### src/rtl/lpc_pkg.sv
// Shared constants and state encoding for the LPC analysis frame path.
package lpc_pkg;

  localparam int LPC_FRAME_LEN = 160;
  localparam int LPC_ORDER     = 10;
  localparam int LPC_DATA_W    = 16;
  localparam int LPC_LAG_W     = 4;

  typedef enum logic [1:0] {
    FILL,
    RD_A,
    RD_B,
    OUT
  } state_t;

endpackage

### src/rtl/frame_buf_ctrl_if.sv
// Sample stream, register-file port pair and operand-pair stream of frame_buf_ctrl.
interface frame_buf_ctrl_if
  import lpc_pkg::*;
#(
  parameter int ADDR_W = 8,
  parameter int DATA_W = LPC_DATA_W
);

  logic                 s_valid;
  logic                 s_ready;
  logic [DATA_W-1:0]    s_data;

  logic                 rf_wen;
  logic [ADDR_W-1:0]    rf_waddr;
  logic [DATA_W-1:0]    rf_din;
  logic [ADDR_W-1:0]    rf_raddr;
  logic [DATA_W-1:0]    rf_dout;

  logic                 p_valid;
  logic                 p_ready;
  logic [DATA_W-1:0]    p_a;
  logic [DATA_W-1:0]    p_b;
  logic [LPC_LAG_W-1:0] p_lag;
  logic                 p_last_lag;
  logic                 p_last;

  logic                 busy;

  modport master (
    input  s_valid, s_data, rf_dout, p_ready,
    output s_ready, rf_wen, rf_waddr, rf_din, rf_raddr,
           p_valid, p_a, p_b, p_lag, p_last_lag, p_last, busy
  );

  modport slave (
    output s_valid, s_data, rf_dout, p_ready,
    input  s_ready, rf_wen, rf_waddr, rf_din, rf_raddr,
           p_valid, p_a, p_b, p_lag, p_last_lag, p_last, busy
  );

endinterface

### src/rtl/acf_addr_gen.sv
// n/k sweep counters for the autocorrelation replay: n runs 0..FRAME_LEN-1-k per lag k.
// Latency: counters step one cycle after advance; nk and flags are combinational from n/k.
// Backpressure: holds whenever advance is low.
module acf_addr_gen
  import lpc_pkg::*;
#(
  parameter int FRAME_LEN = LPC_FRAME_LEN,
  parameter int ORDER     = LPC_ORDER,
  parameter int ADDR_W    = 8
) (
  input  logic                 clk,
  input  logic                 reset,
  input  logic                 clear,
  input  logic                 advance,
  output logic [ADDR_W-1:0]    n,
  output logic [LPC_LAG_W-1:0] k,
  output logic [ADDR_W-1:0]    nk,
  output logic                 last_lag,
  output logic                 last
);

  logic [ADDR_W-1:0] n_end;

  assign n_end    = ADDR_W'(FRAME_LEN - 1) - ADDR_W'(k);
  assign nk       = n + ADDR_W'(k);
  assign last_lag = (n == n_end);
  assign last     = last_lag && (k == LPC_LAG_W'(ORDER));

  always_ff @(posedge clk or posedge reset) begin
    if (reset) begin
      n <= '0;
      k <= '0;
    end else if (clear) begin
      n <= '0;
      k <= '0;
    end else if (advance) begin
      // Wrapping to zero after the final pair leaves the counters ready for the next frame.
      if (last) begin
        n <= '0;
        k <= '0;
      end else if (last_lag) begin
        n <= '0;
        k <= k + 1'b1;
      end else begin
        n <= n + 1'b1;
      end
    end
  end

endmodule

### src/rtl/frame_buf_ctrl.sv
// Fills the sample register file with one frame, then replays it as (x[n], x[n+k]) pairs.
// Latency: first pair valid 2 cycles after sweep start, then one pair per 3 cycles.
// Backpressure: s_ready low for the whole sweep; p_ready low holds the pair indefinitely.
module frame_buf_ctrl
  import lpc_pkg::*;
#(
  parameter int FRAME_LEN = LPC_FRAME_LEN,
  parameter int ORDER     = LPC_ORDER,
  parameter int ADDR_W    = 8,
  parameter int DATA_W    = LPC_DATA_W
) (
  input  logic              clk,
  input  logic              reset,
  frame_buf_ctrl_if.master  bus
);

  state_t                 state;
  logic [ADDR_W-1:0]      wcnt;
  logic [ADDR_W-1:0]      raddr_q;
  logic [DATA_W-1:0]      a_q;
  logic [DATA_W-1:0]      b_q;
  logic [LPC_LAG_W-1:0]   lag_q;
  logic                   last_lag_q;
  logic                   last_q;

  logic                   accept;
  logic                   clear;
  logic                   advance;
  logic [ADDR_W-1:0]      n;
  logic [LPC_LAG_W-1:0]   k;
  logic [ADDR_W-1:0]      nk;
  logic                   last_lag;
  logic                   last;

  assign bus.s_ready  = (state == FILL);
  assign accept       = bus.s_valid & bus.s_ready;
  assign bus.rf_wen   = accept;
  assign bus.rf_waddr = wcnt;
  assign bus.rf_din   = bus.s_data;

  assign clear   = accept && (wcnt == ADDR_W'(FRAME_LEN - 1));
  assign advance = (state == OUT) && bus.p_ready;

  assign bus.p_valid    = (state == OUT);
  assign bus.p_a        = a_q;
  assign bus.p_b        = b_q;
  assign bus.p_lag      = lag_q;
  assign bus.p_last_lag = last_lag_q;
  assign bus.p_last     = last_q;
  assign bus.busy       = (state != FILL);

  // The register file reads combinationally, so the address must be live in the read states.
  always_comb begin
    bus.rf_raddr = raddr_q;
    if (state == RD_A) begin
      bus.rf_raddr = n;
    end else if (state == RD_B) begin
      bus.rf_raddr = nk;
    end
  end

  acf_addr_gen #(
    .FRAME_LEN (FRAME_LEN),
    .ORDER     (ORDER),
    .ADDR_W    (ADDR_W)
  ) u_addr_gen (
    .clk      (clk),
    .reset    (reset),
    .clear    (clear),
    .advance  (advance),
    .n        (n),
    .k        (k),
    .nk       (nk),
    .last_lag (last_lag),
    .last     (last)
  );

  always_ff @(posedge clk or posedge reset) begin
    if (reset) begin
      state      <= FILL;
      wcnt       <= '0;
      raddr_q    <= '0;
      a_q        <= '0;
      b_q        <= '0;
      lag_q      <= '0;
      last_lag_q <= 1'b0;
      last_q     <= 1'b0;
    end else begin
      raddr_q <= bus.rf_raddr;
      case (state)
        FILL: begin
          if (accept) begin
            if (clear) begin
              wcnt  <= '0;
              state <= RD_A;
            end else begin
              wcnt <= wcnt + 1'b1;
            end
          end
        end
        RD_A: begin
          a_q   <= bus.rf_dout;
          state <= RD_B;
        end
        RD_B: begin
          b_q        <= bus.rf_dout;
          lag_q      <= k;
          last_lag_q <= last_lag;
          last_q     <= last;
          state      <= OUT;
        end
        OUT: begin
          if (bus.p_ready) begin
            state <= last_q ? FILL : RD_A;
          end
        end
        default: state <= FILL;
      endcase
    end
  end

endmodule

### src/flat_wrapper.sv
// flat-port wrapper written by rule: the top's interface ports become plain ports
module frame_buf_ctrl_flat import lpc_pkg::*;
#(
  parameter int FRAME_LEN = LPC_FRAME_LEN,
  parameter int ORDER     = LPC_ORDER,
  parameter int ADDR_W    = 8,
  parameter int DATA_W    = LPC_DATA_W
)
  (clk, reset, bus_s_valid, bus_s_data, bus_rf_dout, bus_p_ready, bus_s_ready, bus_rf_wen, bus_rf_waddr, bus_rf_din, bus_rf_raddr, bus_p_valid, bus_p_a, bus_p_b, bus_p_lag, bus_p_last_lag, bus_p_last, bus_busy);
  frame_buf_ctrl_if #(.ADDR_W(ADDR_W), .DATA_W(DATA_W)) bus_i ();
  input  logic clk;
  input  logic reset;
  input wire logic [$bits(bus_i.s_valid)-1:0] bus_s_valid;
  input wire logic [$bits(bus_i.s_data)-1:0] bus_s_data;
  input wire logic [$bits(bus_i.rf_dout)-1:0] bus_rf_dout;
  input wire logic [$bits(bus_i.p_ready)-1:0] bus_p_ready;
  output wire logic [$bits(bus_i.s_ready)-1:0] bus_s_ready;
  output wire logic [$bits(bus_i.rf_wen)-1:0] bus_rf_wen;
  output wire logic [$bits(bus_i.rf_waddr)-1:0] bus_rf_waddr;
  output wire logic [$bits(bus_i.rf_din)-1:0] bus_rf_din;
  output wire logic [$bits(bus_i.rf_raddr)-1:0] bus_rf_raddr;
  output wire logic [$bits(bus_i.p_valid)-1:0] bus_p_valid;
  output wire logic [$bits(bus_i.p_a)-1:0] bus_p_a;
  output wire logic [$bits(bus_i.p_b)-1:0] bus_p_b;
  output wire logic [$bits(bus_i.p_lag)-1:0] bus_p_lag;
  output wire logic [$bits(bus_i.p_last_lag)-1:0] bus_p_last_lag;
  output wire logic [$bits(bus_i.p_last)-1:0] bus_p_last;
  output wire logic [$bits(bus_i.busy)-1:0] bus_busy;
  assign bus_i.s_valid = bus_s_valid;
  assign bus_i.s_data = bus_s_data;
  assign bus_i.rf_dout = bus_rf_dout;
  assign bus_i.p_ready = bus_p_ready;
  assign bus_s_ready = bus_i.s_ready;
  assign bus_rf_wen = bus_i.rf_wen;
  assign bus_rf_waddr = bus_i.rf_waddr;
  assign bus_rf_din = bus_i.rf_din;
  assign bus_rf_raddr = bus_i.rf_raddr;
  assign bus_p_valid = bus_i.p_valid;
  assign bus_p_a = bus_i.p_a;
  assign bus_p_b = bus_i.p_b;
  assign bus_p_lag = bus_i.p_lag;
  assign bus_p_last_lag = bus_i.p_last_lag;
  assign bus_p_last = bus_i.p_last;
  assign bus_busy = bus_i.busy;
  frame_buf_ctrl #(.FRAME_LEN(FRAME_LEN), .ORDER(ORDER), .ADDR_W(ADDR_W), .DATA_W(DATA_W)) u_core (.clk(clk), .reset(reset), .bus(bus_i));
endmodule
### config.mk
export PLATFORM = asap7
export DESIGN_NAME = frame_buf_ctrl_flat
export DESIGN_NICKNAME = d
export VERILOG_FILES = /design/src/rtl/lpc_pkg.sv /design/src/rtl/frame_buf_ctrl_if.sv /design/src/rtl/acf_addr_gen.sv /design/src/rtl/frame_buf_ctrl.sv /design/src/flat_wrapper.sv
export SDC_FILE = /design/constraint.sdc
export NUM_CORES = 1
export LEC_CHECK = 0
export ABC_AREA = 0
export BUFFER_PORTS_ARGS = -buffer_cell BUFx2_ASAP7_75t_R
export CORE_MARGIN = 2
export CORE_UTILIZATION = 49
export CORNER = WC
export DETAILED_ROUTE_END_ITERATION = 16
export GPL_ROUTABILITY_DRIVEN = 0
export HOLD_SLACK_MARGIN = 2.0
export PLACE_DENSITY = 0.75
export SETUP_SLACK_MARGIN = 5.0
export SLEW_MARGIN = 20
export SYNTH_ARGS = -nofsm -noshare
export SYNTH_HDL_FRONTEND = slang
export SYNTH_SLANG_ARGS = --single-unit
### constraint.sdc
# times in ps, capacitances in fF
create_clock -name clk -period 480 [get_ports clk]
set_input_delay 24 -clock clk [delete_from_list [all_inputs] [get_ports clk]]
set_output_delay 24 -clock clk [all_outputs]
set_load 0.5 [all_outputs]
==> results by group, run 1 <==
GRT
  • First-pass GRT wire length: 1908 um
  • Number of global-route vias before repair: 3796
  • GR Util All Layers: 0.06875
  • Total grt overflow: 0
  • Largest net degree at the start of global routing: 50

Yosys
  • Top FF cell, synth: DFFASRHQNx1
  • Top-count cell post-synth: DFFASRHQNx1
  • Sequential area share after synthesis: 0.4771
  • Yosys warning count: 1
  • Share of the synthesized area in the top cell type: 0.4771
  • Post-synthesis async set-or-reset flop share: 1.000
  • Post-synth top area cell: DFFASRHQNx1
  • Synthesized netlist cell count: 386
  • Distinct cells, synth: 35
  • Synth top area cells: DFFASRHQNx1, OA21x2, BUFx2
  • Post-Synthesis Cell Area: 54.03 um2
  • Most instantiated cells after synthesis: DFFASRHQNx1, INVx1, OA21x2, BUFx2, OR3x1
  • Yosys reg bits: 68
  • Avg Cell Area, Syn: 0.1400 um2

Floorplanning
  • Die Y: 14.50 um
  • Io pins: 110
  • Core ar.: 106.9 um2
  • Site Rows: 38
  • Die area: 210.3 um2
  • Die width: 14.50 um
  • Initial core utilization: 0.5053

Run status
  • Outcome: finished with violations
  • Failing checks: setup timing

Final layout
  • Antenna cells: 0
  • Share of layout cells above drive strength 1: 0.4959
  • Post-layout util: 0.6820
  • Area delta synth->final: 34.97%
  • Nets: 645
  • Final Cell Area: 72.93 um2

Clock network
  • Clock Path Buffers: 2
  • Inserted Clock Buffers: 9
  • CTS tree: built
  • Clock sink count: 68
  • Worst-Skew Late Latency: 100 ps
  • H-Tree Depth: 3
  • Clock Pin Slew Worst Setup and Hold Paths: 57 ps
  • CTS Root Buffer Type: BUFx2

Critical path
  • CP Launch Type: flop
  • Slowest-stage cell, CP: DFFASRHQNx1
  • Max incr delay on CP: 103 ps
  • Worst EP required: 456 ps
  • CP Data Arrival Time: 556 ps
  • CP most frequent cell: MAJx2
  • CP cell instances: OR2x2, INVx2, FAx1, MAJx2, MAJx2, OR4x1, OA211x2, NOR2x1, BUFx3
  • Crit Path Class: reg2out
  • Maximum fanout along the worst path: 6
  • Crit end category: output pin

Drt
  • First-pass iteration count of the detailed router: 4
  • Post-route ant nets: 0
  • # DRC: 0
  • Vias: 4400
  • Detailed Route Iter0 Violations: 94
  • Per-cell routed wire length: 1.881 um
  • Routed wire length: 1296 um
  • Via density: 6.386

Hold path
  • Worst min-delay path class: in2reg

Timing
  • Fmax achieved: 1.723 GHz
  • Max_slew headroom: 0.4924
  • # setup viols final: 10
  • Worst Tran Pin Value: 162.4 ps
  • Slew Limit Fails: 0
  • Skew final: 11.99 ps
  • Minimum clock period: 580.3 ps
  • RSZ-0062 raised after global routing: yes
  • Hold Vio Cnt, Final: 0
  • Final worst path period share: 1.209
  • PnR worst setup slack: -100.3 ps

Pwr
  • Leakage power: 734.4 nW
  • Combinational power share: 0.573
  • Peak supply drop: 5.267 mV
  • Clk pwr share: 0.116
  • Switching share of total power: 0.3559
  • Sw power: 0.2859 mW
  • Part of the power in registers: 0.311
  • Power Density: 11010 nW/um2
  • Int Pwr: 0.5166 mW

Placed design
  • Hpwl dp: 875 um
  • Dpl cell area: 63.22 um2
  • Port Buf Inserts: 77

Flow run
  • Max Cap Viol: 0
power by group through the flow:
stage | combinational [mW] | clock [mW] | sequential (mW)
finish | 0.460 | 0.0934 | 0.250
global route | 0.483 | 0.0981 | 0.253
CTS | 0.426 | 0.0937 | 0.249
detailed placement | 0.399 | 0 | 0.254
global placement | 0.394 | 0 | 0.253
floorplan | 0.312 | 0 | 0.247
flip-flops by register name, indices dropped and copies added (netlist names):
| register | flops |
|---|---|
| u_core.bus.p_a | 16 |
| u_core.bus.p_b | 16 |
| u_core.bus.rf_waddr | 8 |
| u_core.raddr_q | 8 |
| u_core.u_addr_gen.n | 8 |
| u_core.bus.p_lag | 4 |
| u_core.u_addr_gen.k | 4 |
| u_core.state | 2 |
| u_core.bus.p_last | 1 |
| u_core.bus.p_last_lag | 1 |
path summary, 6_finish.rpt:
check,startpoint,end,slack (ps),cells after the start
worst max register to register,u_core.u_addr_gen.k[0],u_core.raddr_q[4],-7,10
max in group asynchronous,reset,u_core.bus.p_a[12],322,8
worst min-delay path,bus_rf_dout[7],u_core.bus.p_b[7],7,4
min in group asynchronous,reset,u_core.bus.p_b[1],30,6
worst min register to register,u_core.bus.p_last_lag,u_core.bus.p_last_lag,81,1
worst max-delay path,u_core.u_addr_gen.k[0],bus_rf_raddr[6],-100,9
kinds of logic (layout without fill, tap and decap cells):
kind of cell,count (synthesis),count (layout),share of synthesized area
AND/OR/NAND/NOR,86,86,0.1498
XOR/XNOR,13,13,0.03886
adder cells (fa/ha/maj),5,5,0.01349
flip-flops,68,68,0.4771
other,1,68,0.0008095
AO/OA/AOI/OAI,102,102,0.1999
buffers and inverters,111,271,0.1201
stage by stage:
stage               hold slack (ps)  power (mW)  setup slack [ps]  std cells  TNS [ps]
floorplan                     38.85      0.5590            -9.504        453    -9.504
global placement              48.01      0.6475             8.047        586         0
detailed placement            48.01      0.6534             2.072        586         0
CTS                           2.242      0.7688            -99.70        651    -474.5
global route                  3.945      0.8347            -118.9        689    -671.4
finish                        7.064      0.8032            -100.3        689    -495.1
cells in the final DEF, fill, tap and decap left out, drive strengths merged:
cell type    n
OR4          9
AND3         6
OAI22        1
OR2          6
AO32         1
NAND2       13
INV         68
DFFASRHQN   68
NOR3         2
OA22         3
NOR2         8
OA21        47
MAJ          4
OAI21       10
AND4         1
OR3         30
AOI211       2
AND2         5
NAND3        1
TIEHI       68
AOI221       1
XOR2         1
XNOR2       12
FA           1
OA211        9
AO21        25
BUF        203
AND5         1
AOI21        3
OR5          4
what timing repair did:
| action | CTS | global route |
|---|---|---|
| hold buffers | 38 | 16 |
| hold endpoints to repair | 82 | 38 |
| setup buffers | 11 | 19 |
| setup endpoints to repair | 8 | 16 |
| gates resized for setup | 14 | 24 |
| gates cloned | 0 | 3 |
| pin swaps | 10 | 11 |
critical path, delay by kind of cell (launching register included):
family / cells / cell delay, ps
adders and majority gates: 3 / 129
and+or+nand+nor: 3 / 127
DFF: 1 / 103
AOI/OAI and AO/OA: 1 / 55
buffers and inverters: 2 / 44
layer usage:
layer	wire length, um	GRT usage
M2	449	0.1509
M3	629	0.1350
M4	163	0.02521
M5	48	0.02427
M6	5	0.002015
M7	0	0
cell type report:
cell class | instances | area (um2)
well taps | 76 | 2.216
multi-input cells | 206 | 22.13
inverters | 65 | 2.945
repair buffers | 190 | 15.13
clock inverters | 3 | 0.2770
fillers | 521 | 34.00
clock buffers | 13 | 1.473
flip-flops and latches | 68 | 25.78
tie cells | 68 | 2.974
Power figures use the tool's default switching activity.
==> run 2, diff against run 1 <==
Settings changed: ABC_AREA 0 to 1, CORE_UTILIZATION 49 to 52, PLACE_DENSITY 0.75 to 0.76.
Clock period 480 ps to 709 ps, I/O delays scaled along.
==> results by group, run 2 <==
Timing
  • Max_slew headroom: 0.2699
  • Skew final: 8.105 ps
  • Hold Vio Cnt, Final: 0
  • Minimum clock period: 646.9 ps
  • RSZ-0062 raised after global routing: no
  • Final worst path period share: 0.9124
  • Fmax achieved: 1.546 GHz
  • Worst Tran Pin Value: 233.6 ps
  • Setup tns final: 0 ps
  • # setup viols final: 0
  • PnR worst setup slack: 62.12 ps
  • Slew Limit Fails: 0

Critical path
  • Worst r2r path cells: 5
  • Buf/Inv on CP: 3
  • CP most frequent cell: BUFx2
  • Worst EP required: 674 ps
  • Maximum fanout along the worst path: 27
  • Max incr delay on CP: 125 ps
  • Crit Path Class: reg2out
  • CP Launch Type: flop
  • Slowest-stage cell, CP: DFFASRHQNx1
  • CP Data Arrival Time: 611 ps
  • CP cell instances: INVx1, AND2x2, BUFx2, AO22x1, AO21x1, BUFx2
  • Cell depth of the worst setup path: 6
  • CP delay by family, top: buffers and inverters
  • Crit end category: output pin

Yosys
  • Combinational family with the most area after synthesis: simple AND/OR/NAND/NOR gates
  • Yosys warning count: 1
  • Simple-gate share of the synthesized area: 0.2103
  • Distinct cells, synth: 33
  • Compound-cell area share of the yosys netlist: 0.1506
  • Post-synthesis async set-or-reset flop share: 1.000
  • Synth top area cells: DFFASRHQNx1, NOR2x1, AO21x1
  • Top-count cell post-synth: DFFASRHQNx1
  • Avg Cell Area, Syn: 0.1380 um2
  • Yosys reg bits: 68
  • Post-Synthesis Cell Area: 54.50 um2
  • Sequential area share after synthesis: 0.4730
  • Xor/xnor cell area share of the yosys netlist: 0.06180
  • Top FF cell, synth: DFFASRHQNx1
  • Synthesized netlist cell count: 395
  • Most instantiated cells after synthesis: DFFASRHQNx1, INVx1, NOR2x1, AO21x1, NAND2x1
  • Post-synth top area cell: DFFASRHQNx1
  • Post-synthesis adder-cell area fraction: 0.003745
  • Share of the synthesized area in the top cell type: 0.4730

Drt
  • # DRC: 0
  • Routed wire length: 1122 um
  • Via density: 5.986
  • Vias: 3837
  • Detailed Route Iter0 Violations: 80
  • Post-route ant nets: 0
  • Per-cell routed wire length: 1.750 um
  • First-pass iteration count of the detailed router: 3

Floorplanning
  • Die area: 202.7 um2
  • Initial core utilization: 0.5374
  • Io pins: 110
  • Core ar.: 101.4 um2
  • Die width: 14.24 um
  • Die Y: 14.24 um
  • Site Rows: 37

Placed design
  • Placed cells: 588
  • Port Buf Inserts: 77
  • Hpwl dp: 843.5 um
  • Pre-CTS setup slack: 179.8 ps

Clock network
  • Clock sink count: 68
  • CTS Root Buffer Type: BUFx2
  • Clock Path Buffers: 2
  • Clock Pin Slew Worst Setup and Hold Paths: 57 ps
  • Worst-Skew Late Latency: 95 ps
  • Inserted Clock Buffers: 9
  • H-Tree Depth: 3
  • CTS tree: built

Pwr
  • Power Density: 6123 nW/um2
  • Int Pwr: 0.2445 mW
  • Sw power: 0.1661 mW
  • Leakage power: 641.5 nW
  • Clk pwr share: 0.114
  • Switching share of total power: 0.4039
  • Combinational power share: 0.500
  • Part of the power in registers: 0.385
  • Peak supply drop: 2.630 mV

Final layout
  • Antenna cells: 0
  • Final Non-Filler Cells: 641
  • Share of layout cells above drive strength 1: 0.3157
  • Most frequent cells in the layout: BUFx2, DFFASRHQNx1, TIEHIx1
  • Nets: 599
  • Area delta synth->final: 23.25%
  • Layout fillers: 541
  • Post-layout util: 0.6623
  • Most common cell after layout, fill and taps aside: BUFx2

Run status
  • Outcome: finished clean

GRT
  • GR Util All Layers: 0.06946
  • First-pass GRT wire length: 1825 um
  • Largest net degree at the start of global routing: 51
  • Number of global-route vias before repair: 3654
  • Total grt overflow: 0

Hold path
  • Worst min-delay path class: in2async

Flow run
  • Max Cap Viol: 0
run 2: cell types whose count changed in the layout (fill, tap and decap cells not counted), sizes merged, moves of 8 or more:
cell and change:
BUF -76, NOR2 +56, OA21 -43, OR3 -29, NAND2 +22, AO21 +18
XOR2 +18, INV +10, XNOR2 -10, OA211 -8, OAI21 +8, OR4 -8
run 2: path summary, 6_finish.rpt:
| check | startpoint | slack, ps | end |
|---|---|---|---|
| max in group asynchronous | reset | 506 | u_core.bus.rf_waddr[3] |
| min reg2reg | u_core.raddr_q[3] | 102 | u_core.raddr_q[3] |
| min | reset | 9 | u_core.bus.p_b[1] |
| max | u_core.state[0] | 62 | bus_rf_raddr[4] |
| min in group clk | bus_rf_dout[1] | 15 | u_core.bus.p_b[1] |
| max reg2reg | u_core.state[0] | 194 | u_core.raddr_q[4] |
run 2: what timing repair did:
item / CTS / global route
setup buffers: 0 / 0
hold buffers: 36 / 1
resized for setup: 0 / 0
hold endpoints to repair: 85 / 1
run 2: cells by family after synthesis:
| family | Yosys count |
|---|---|
| compound gates | 79 |
| xor+xnor | 21 |
| fa+ha+maj | 1 |
| buf+inv | 100 |
| flops | 68 |
| other cells | 1 |
| simple gates | 125 |
run 2: layer usage:
metal	vias to the layer above	track usage	wire length, um	part of all wire
M6	0	0.001845	1	0.00089
M4	68	0.02589	124	0.11
M7	-	0	0	0
M5	14	0.02732	65	0.058
M3	215	0.1359	523	0.47
M2	2076	0.1510	407	0.36
M1	1464	-	-	-
run 2: through the flow:
stage          power, mW  hold slack (ps)  instance area [um2]
2_1_floorplan     0.3111            46.05                57.43
3_3_place_gp      0.3616            70.91                63.26
3_5_place_dp      0.3650            70.91                63.26
4_1_cts           0.4136            9.691                67.10
5_1_grt           0.4321            4.306                67.17
6_report          0.4113            8.516                67.17
run 2: cell type report:
type,count,area [um2],share of cell area
sequential,68,25.78,0.3838
multi-input combinational,226,23.24,0.3460
timing repair buffer,117,8.544,0.1272
inverter,72,3.266,0.04862
tie,68,2.974,0.04428
tap,74,2.158,0.03213
clock buffer,10,0.7290,0.01085
clock inverter,6,0.4811,0.007163
run 2: power by group through the flow:
stage / clock, mW / combinational [mW] / sequential [mW]
2_1_floorplan: 0 / 0.154 / 0.157
3_3_place_gp: 0 / 0.202 / 0.160
3_5_place_dp: 0 / 0.204 / 0.161
4_1_cts: 0.0476 / 0.208 / 0.158
5_1_grt: 0.0507 / 0.220 / 0.161
6_report: 0.0471 / 0.206 / 0.158
run 2: tightest hold or removal path, stage by stage:
cell,delay (ps)
BUFx2,23
BUFx2,29
INVx3,80
==> run 3, diff against run 2 <==
Settings changed: CORE_MARGIN 2 to 1.5.
==> results by group, run 3 (synthesis results as in run 2) <==
Run status
  • Outcome: finished clean

GRT
  • Largest net degree at the start of global routing: 42
  • Number of global-route vias before repair: 3568
  • GR Util All Layers: 0.07372
  • First-pass GRT wire length: 1729 um
  • Total grt overflow: 0

Flow run
  • Max Cap Viol: 0

Placed design
  • Pre-CTS setup slack: 219.7 ps
  • Hpwl dp: 793.1 um
  • Port Buf Inserts: 77

Hold path
  • Worst min-delay path class: in2reg

Timing
  • PnR worst setup slack: 112.4 ps
  • Skew final: 8.857 ps
  • Setup tns final: 0 ps
  • Final worst path period share: 0.8415
  • # setup viols final: 0
  • Max_slew headroom: 0.3804
  • Worst Tran Pin Value: 198.3 ps
  • Hold Vio Cnt, Final: 0
  • Slew Limit Fails: 0
  • Fmax achieved: 1.676 GHz
  • RSZ-0062 raised after global routing: no
  • Minimum clock period: 596.6 ps

Pwr
  • Power Density: 6139 nW/um2
  • Leakage power: 644.7 nW
  • Peak supply drop: 2.524 mV

Floorplanning
  • Io pins: 110
  • Die area: 175.2 um2
  • Initial core utilization: 0.5345
  • Site Rows: 37
  • Core ar.: 102.0 um2
  • Die Y: 13.24 um
  • Die width: 13.24 um

Clock network
  • H-Tree Depth: 3
  • Resized Gates After CTS: 0
  • Clock sink count: 68
  • Clock Path Buffers: 2
  • Inserted Clock Buffers: 9
  • Clock Pin Slew Worst Setup and Hold Paths: 52 ps
  • Setup Buffers After CTS: 0
  • CTS tree: built
  • Worst-Skew Late Latency: 95 ps
  • CTS Root Buffer Type: BUFx2
  • Post-cts hold buffer count: 37

Critical path
  • Crit Path Class: reg2out
  • Reg2Reg Launch Point: u_core.bus.rf_waddr[4]
  • Worst r2r path cells: 8
  • Maximum fanout along the worst path: 41
  • Critical path launch point: u_core.state[0]
  • Crit end category: output pin
  • CP Data Arrival Time: 561 ps
  • CP Launch Type: flop
  • Worst EP required: 674 ps
  • Worst setup path endpoint: bus_rf_raddr[2]
  • Reg2Reg Capture Point: u_core.u_addr_gen.n[1]
  • R2R Setup Slk: 222 ps

Final layout
  • Antenna cells: 0
  • Nets: 599
  • Most common cell after layout, fill and taps aside: BUFx2
  • Most frequent cells in the layout: BUFx2, DFFASRHQNx1, TIEHIx1
  • Area delta synth->final: 23.49%
  • Share of layout cells above drive strength 1: 0.3157

Drt
  • Per-cell routed wire length: 1.644 um
  • Via density: 5.846
  • Vias: 3747
  • M4 wire length: 76 um
  • M3 wire length: 509 um
  • Routed wire length: 1054 um
  • Detailed Route Iter0 Violations: 44
  • Wl on M2: 420 um
  • Post-route ant nets: 0
  • # DRC: 0
  • First-pass iteration count of the detailed router: 4
## run 3: worst min path at each step
| stage | to | slack, ps | cells after the start | start |
|---|---|---|---|---|
| floorplan | u_core.bus.p_b[0] | 46 | 1 | bus_rf_dout[0] |
| global placement | bus_rf_din[3] | 71 | 0 | bus_s_data[3] |
| detailed placement | bus_rf_din[3] | 71 | 0 | bus_s_data[3] |
| CTS | u_core.bus.p_a[14] | 11 | 4 | bus_rf_dout[14] |
| global route | u_core.bus.p_b[3] | 4 | 4 | bus_rf_dout[3] |
| finish | u_core.bus.p_b[3] | 17 | 4 | bus_rf_dout[3] |
## run 3: critical path: stages, from the launching register on
cell and delay [ps]:
DFFASRHQNx1 115, INVx1 40, NOR2x1 73, BUFx3 124, AO221x1 80, BUFx2 34
## run 3: final cells by class
type,instances,area [um2]
clock buffer,13,1.079
clock inverter,3,0.2479
fill,572,34.66
inverter,72,3.266
multi-input combinational,226,23.24
sequential,68,25.78
tap,74,2.158
tie,68,2.974
timing repair buffer,117,8.558
## run 3: through the flow
step	instances	hold WS, ps	util	power (mW)	cell area (um2)
2_1_floorplan	462	46.05	-	0.3111	57.43
3_3_place_gp	588	70.91	0.6206	0.3614	63.28
3_5_place_dp	588	70.91	0.6206	0.3651	63.28
4_1_cts	641	11.18	0.6601	0.4170	67.30
5_1_grt	641	4.409	0.6601	0.4323	67.30
6_report	641	16.80	0.6601	0.4131	67.30
## run 3: report_power, final
| part | total, mW | switching (mW) | internal (mW) | leakage (nW) |
|---|---|---|---|---|
| clock | 0.0497 | 0.0302 | 0.0194 | 19.4 |
| combinational | 0.205 | 0.105 | 0.0999 | 471 |
| sequential | 0.158 | 0.0277 | 0.131 | 154 |
## run 3: metal layers
layer / vias up / GRT usage / part of all wire
M7: - / 0 / 0
M6: 0 / 0.002444 / 0.00095
M5: 14 / 0.02909 / 0.044
M4: 68 / 0.01962 / 0.072
M3: 190 / 0.1451 / 0.48
M2: 2012 / 0.1662 / 0.40
M1: 1463 / - / -
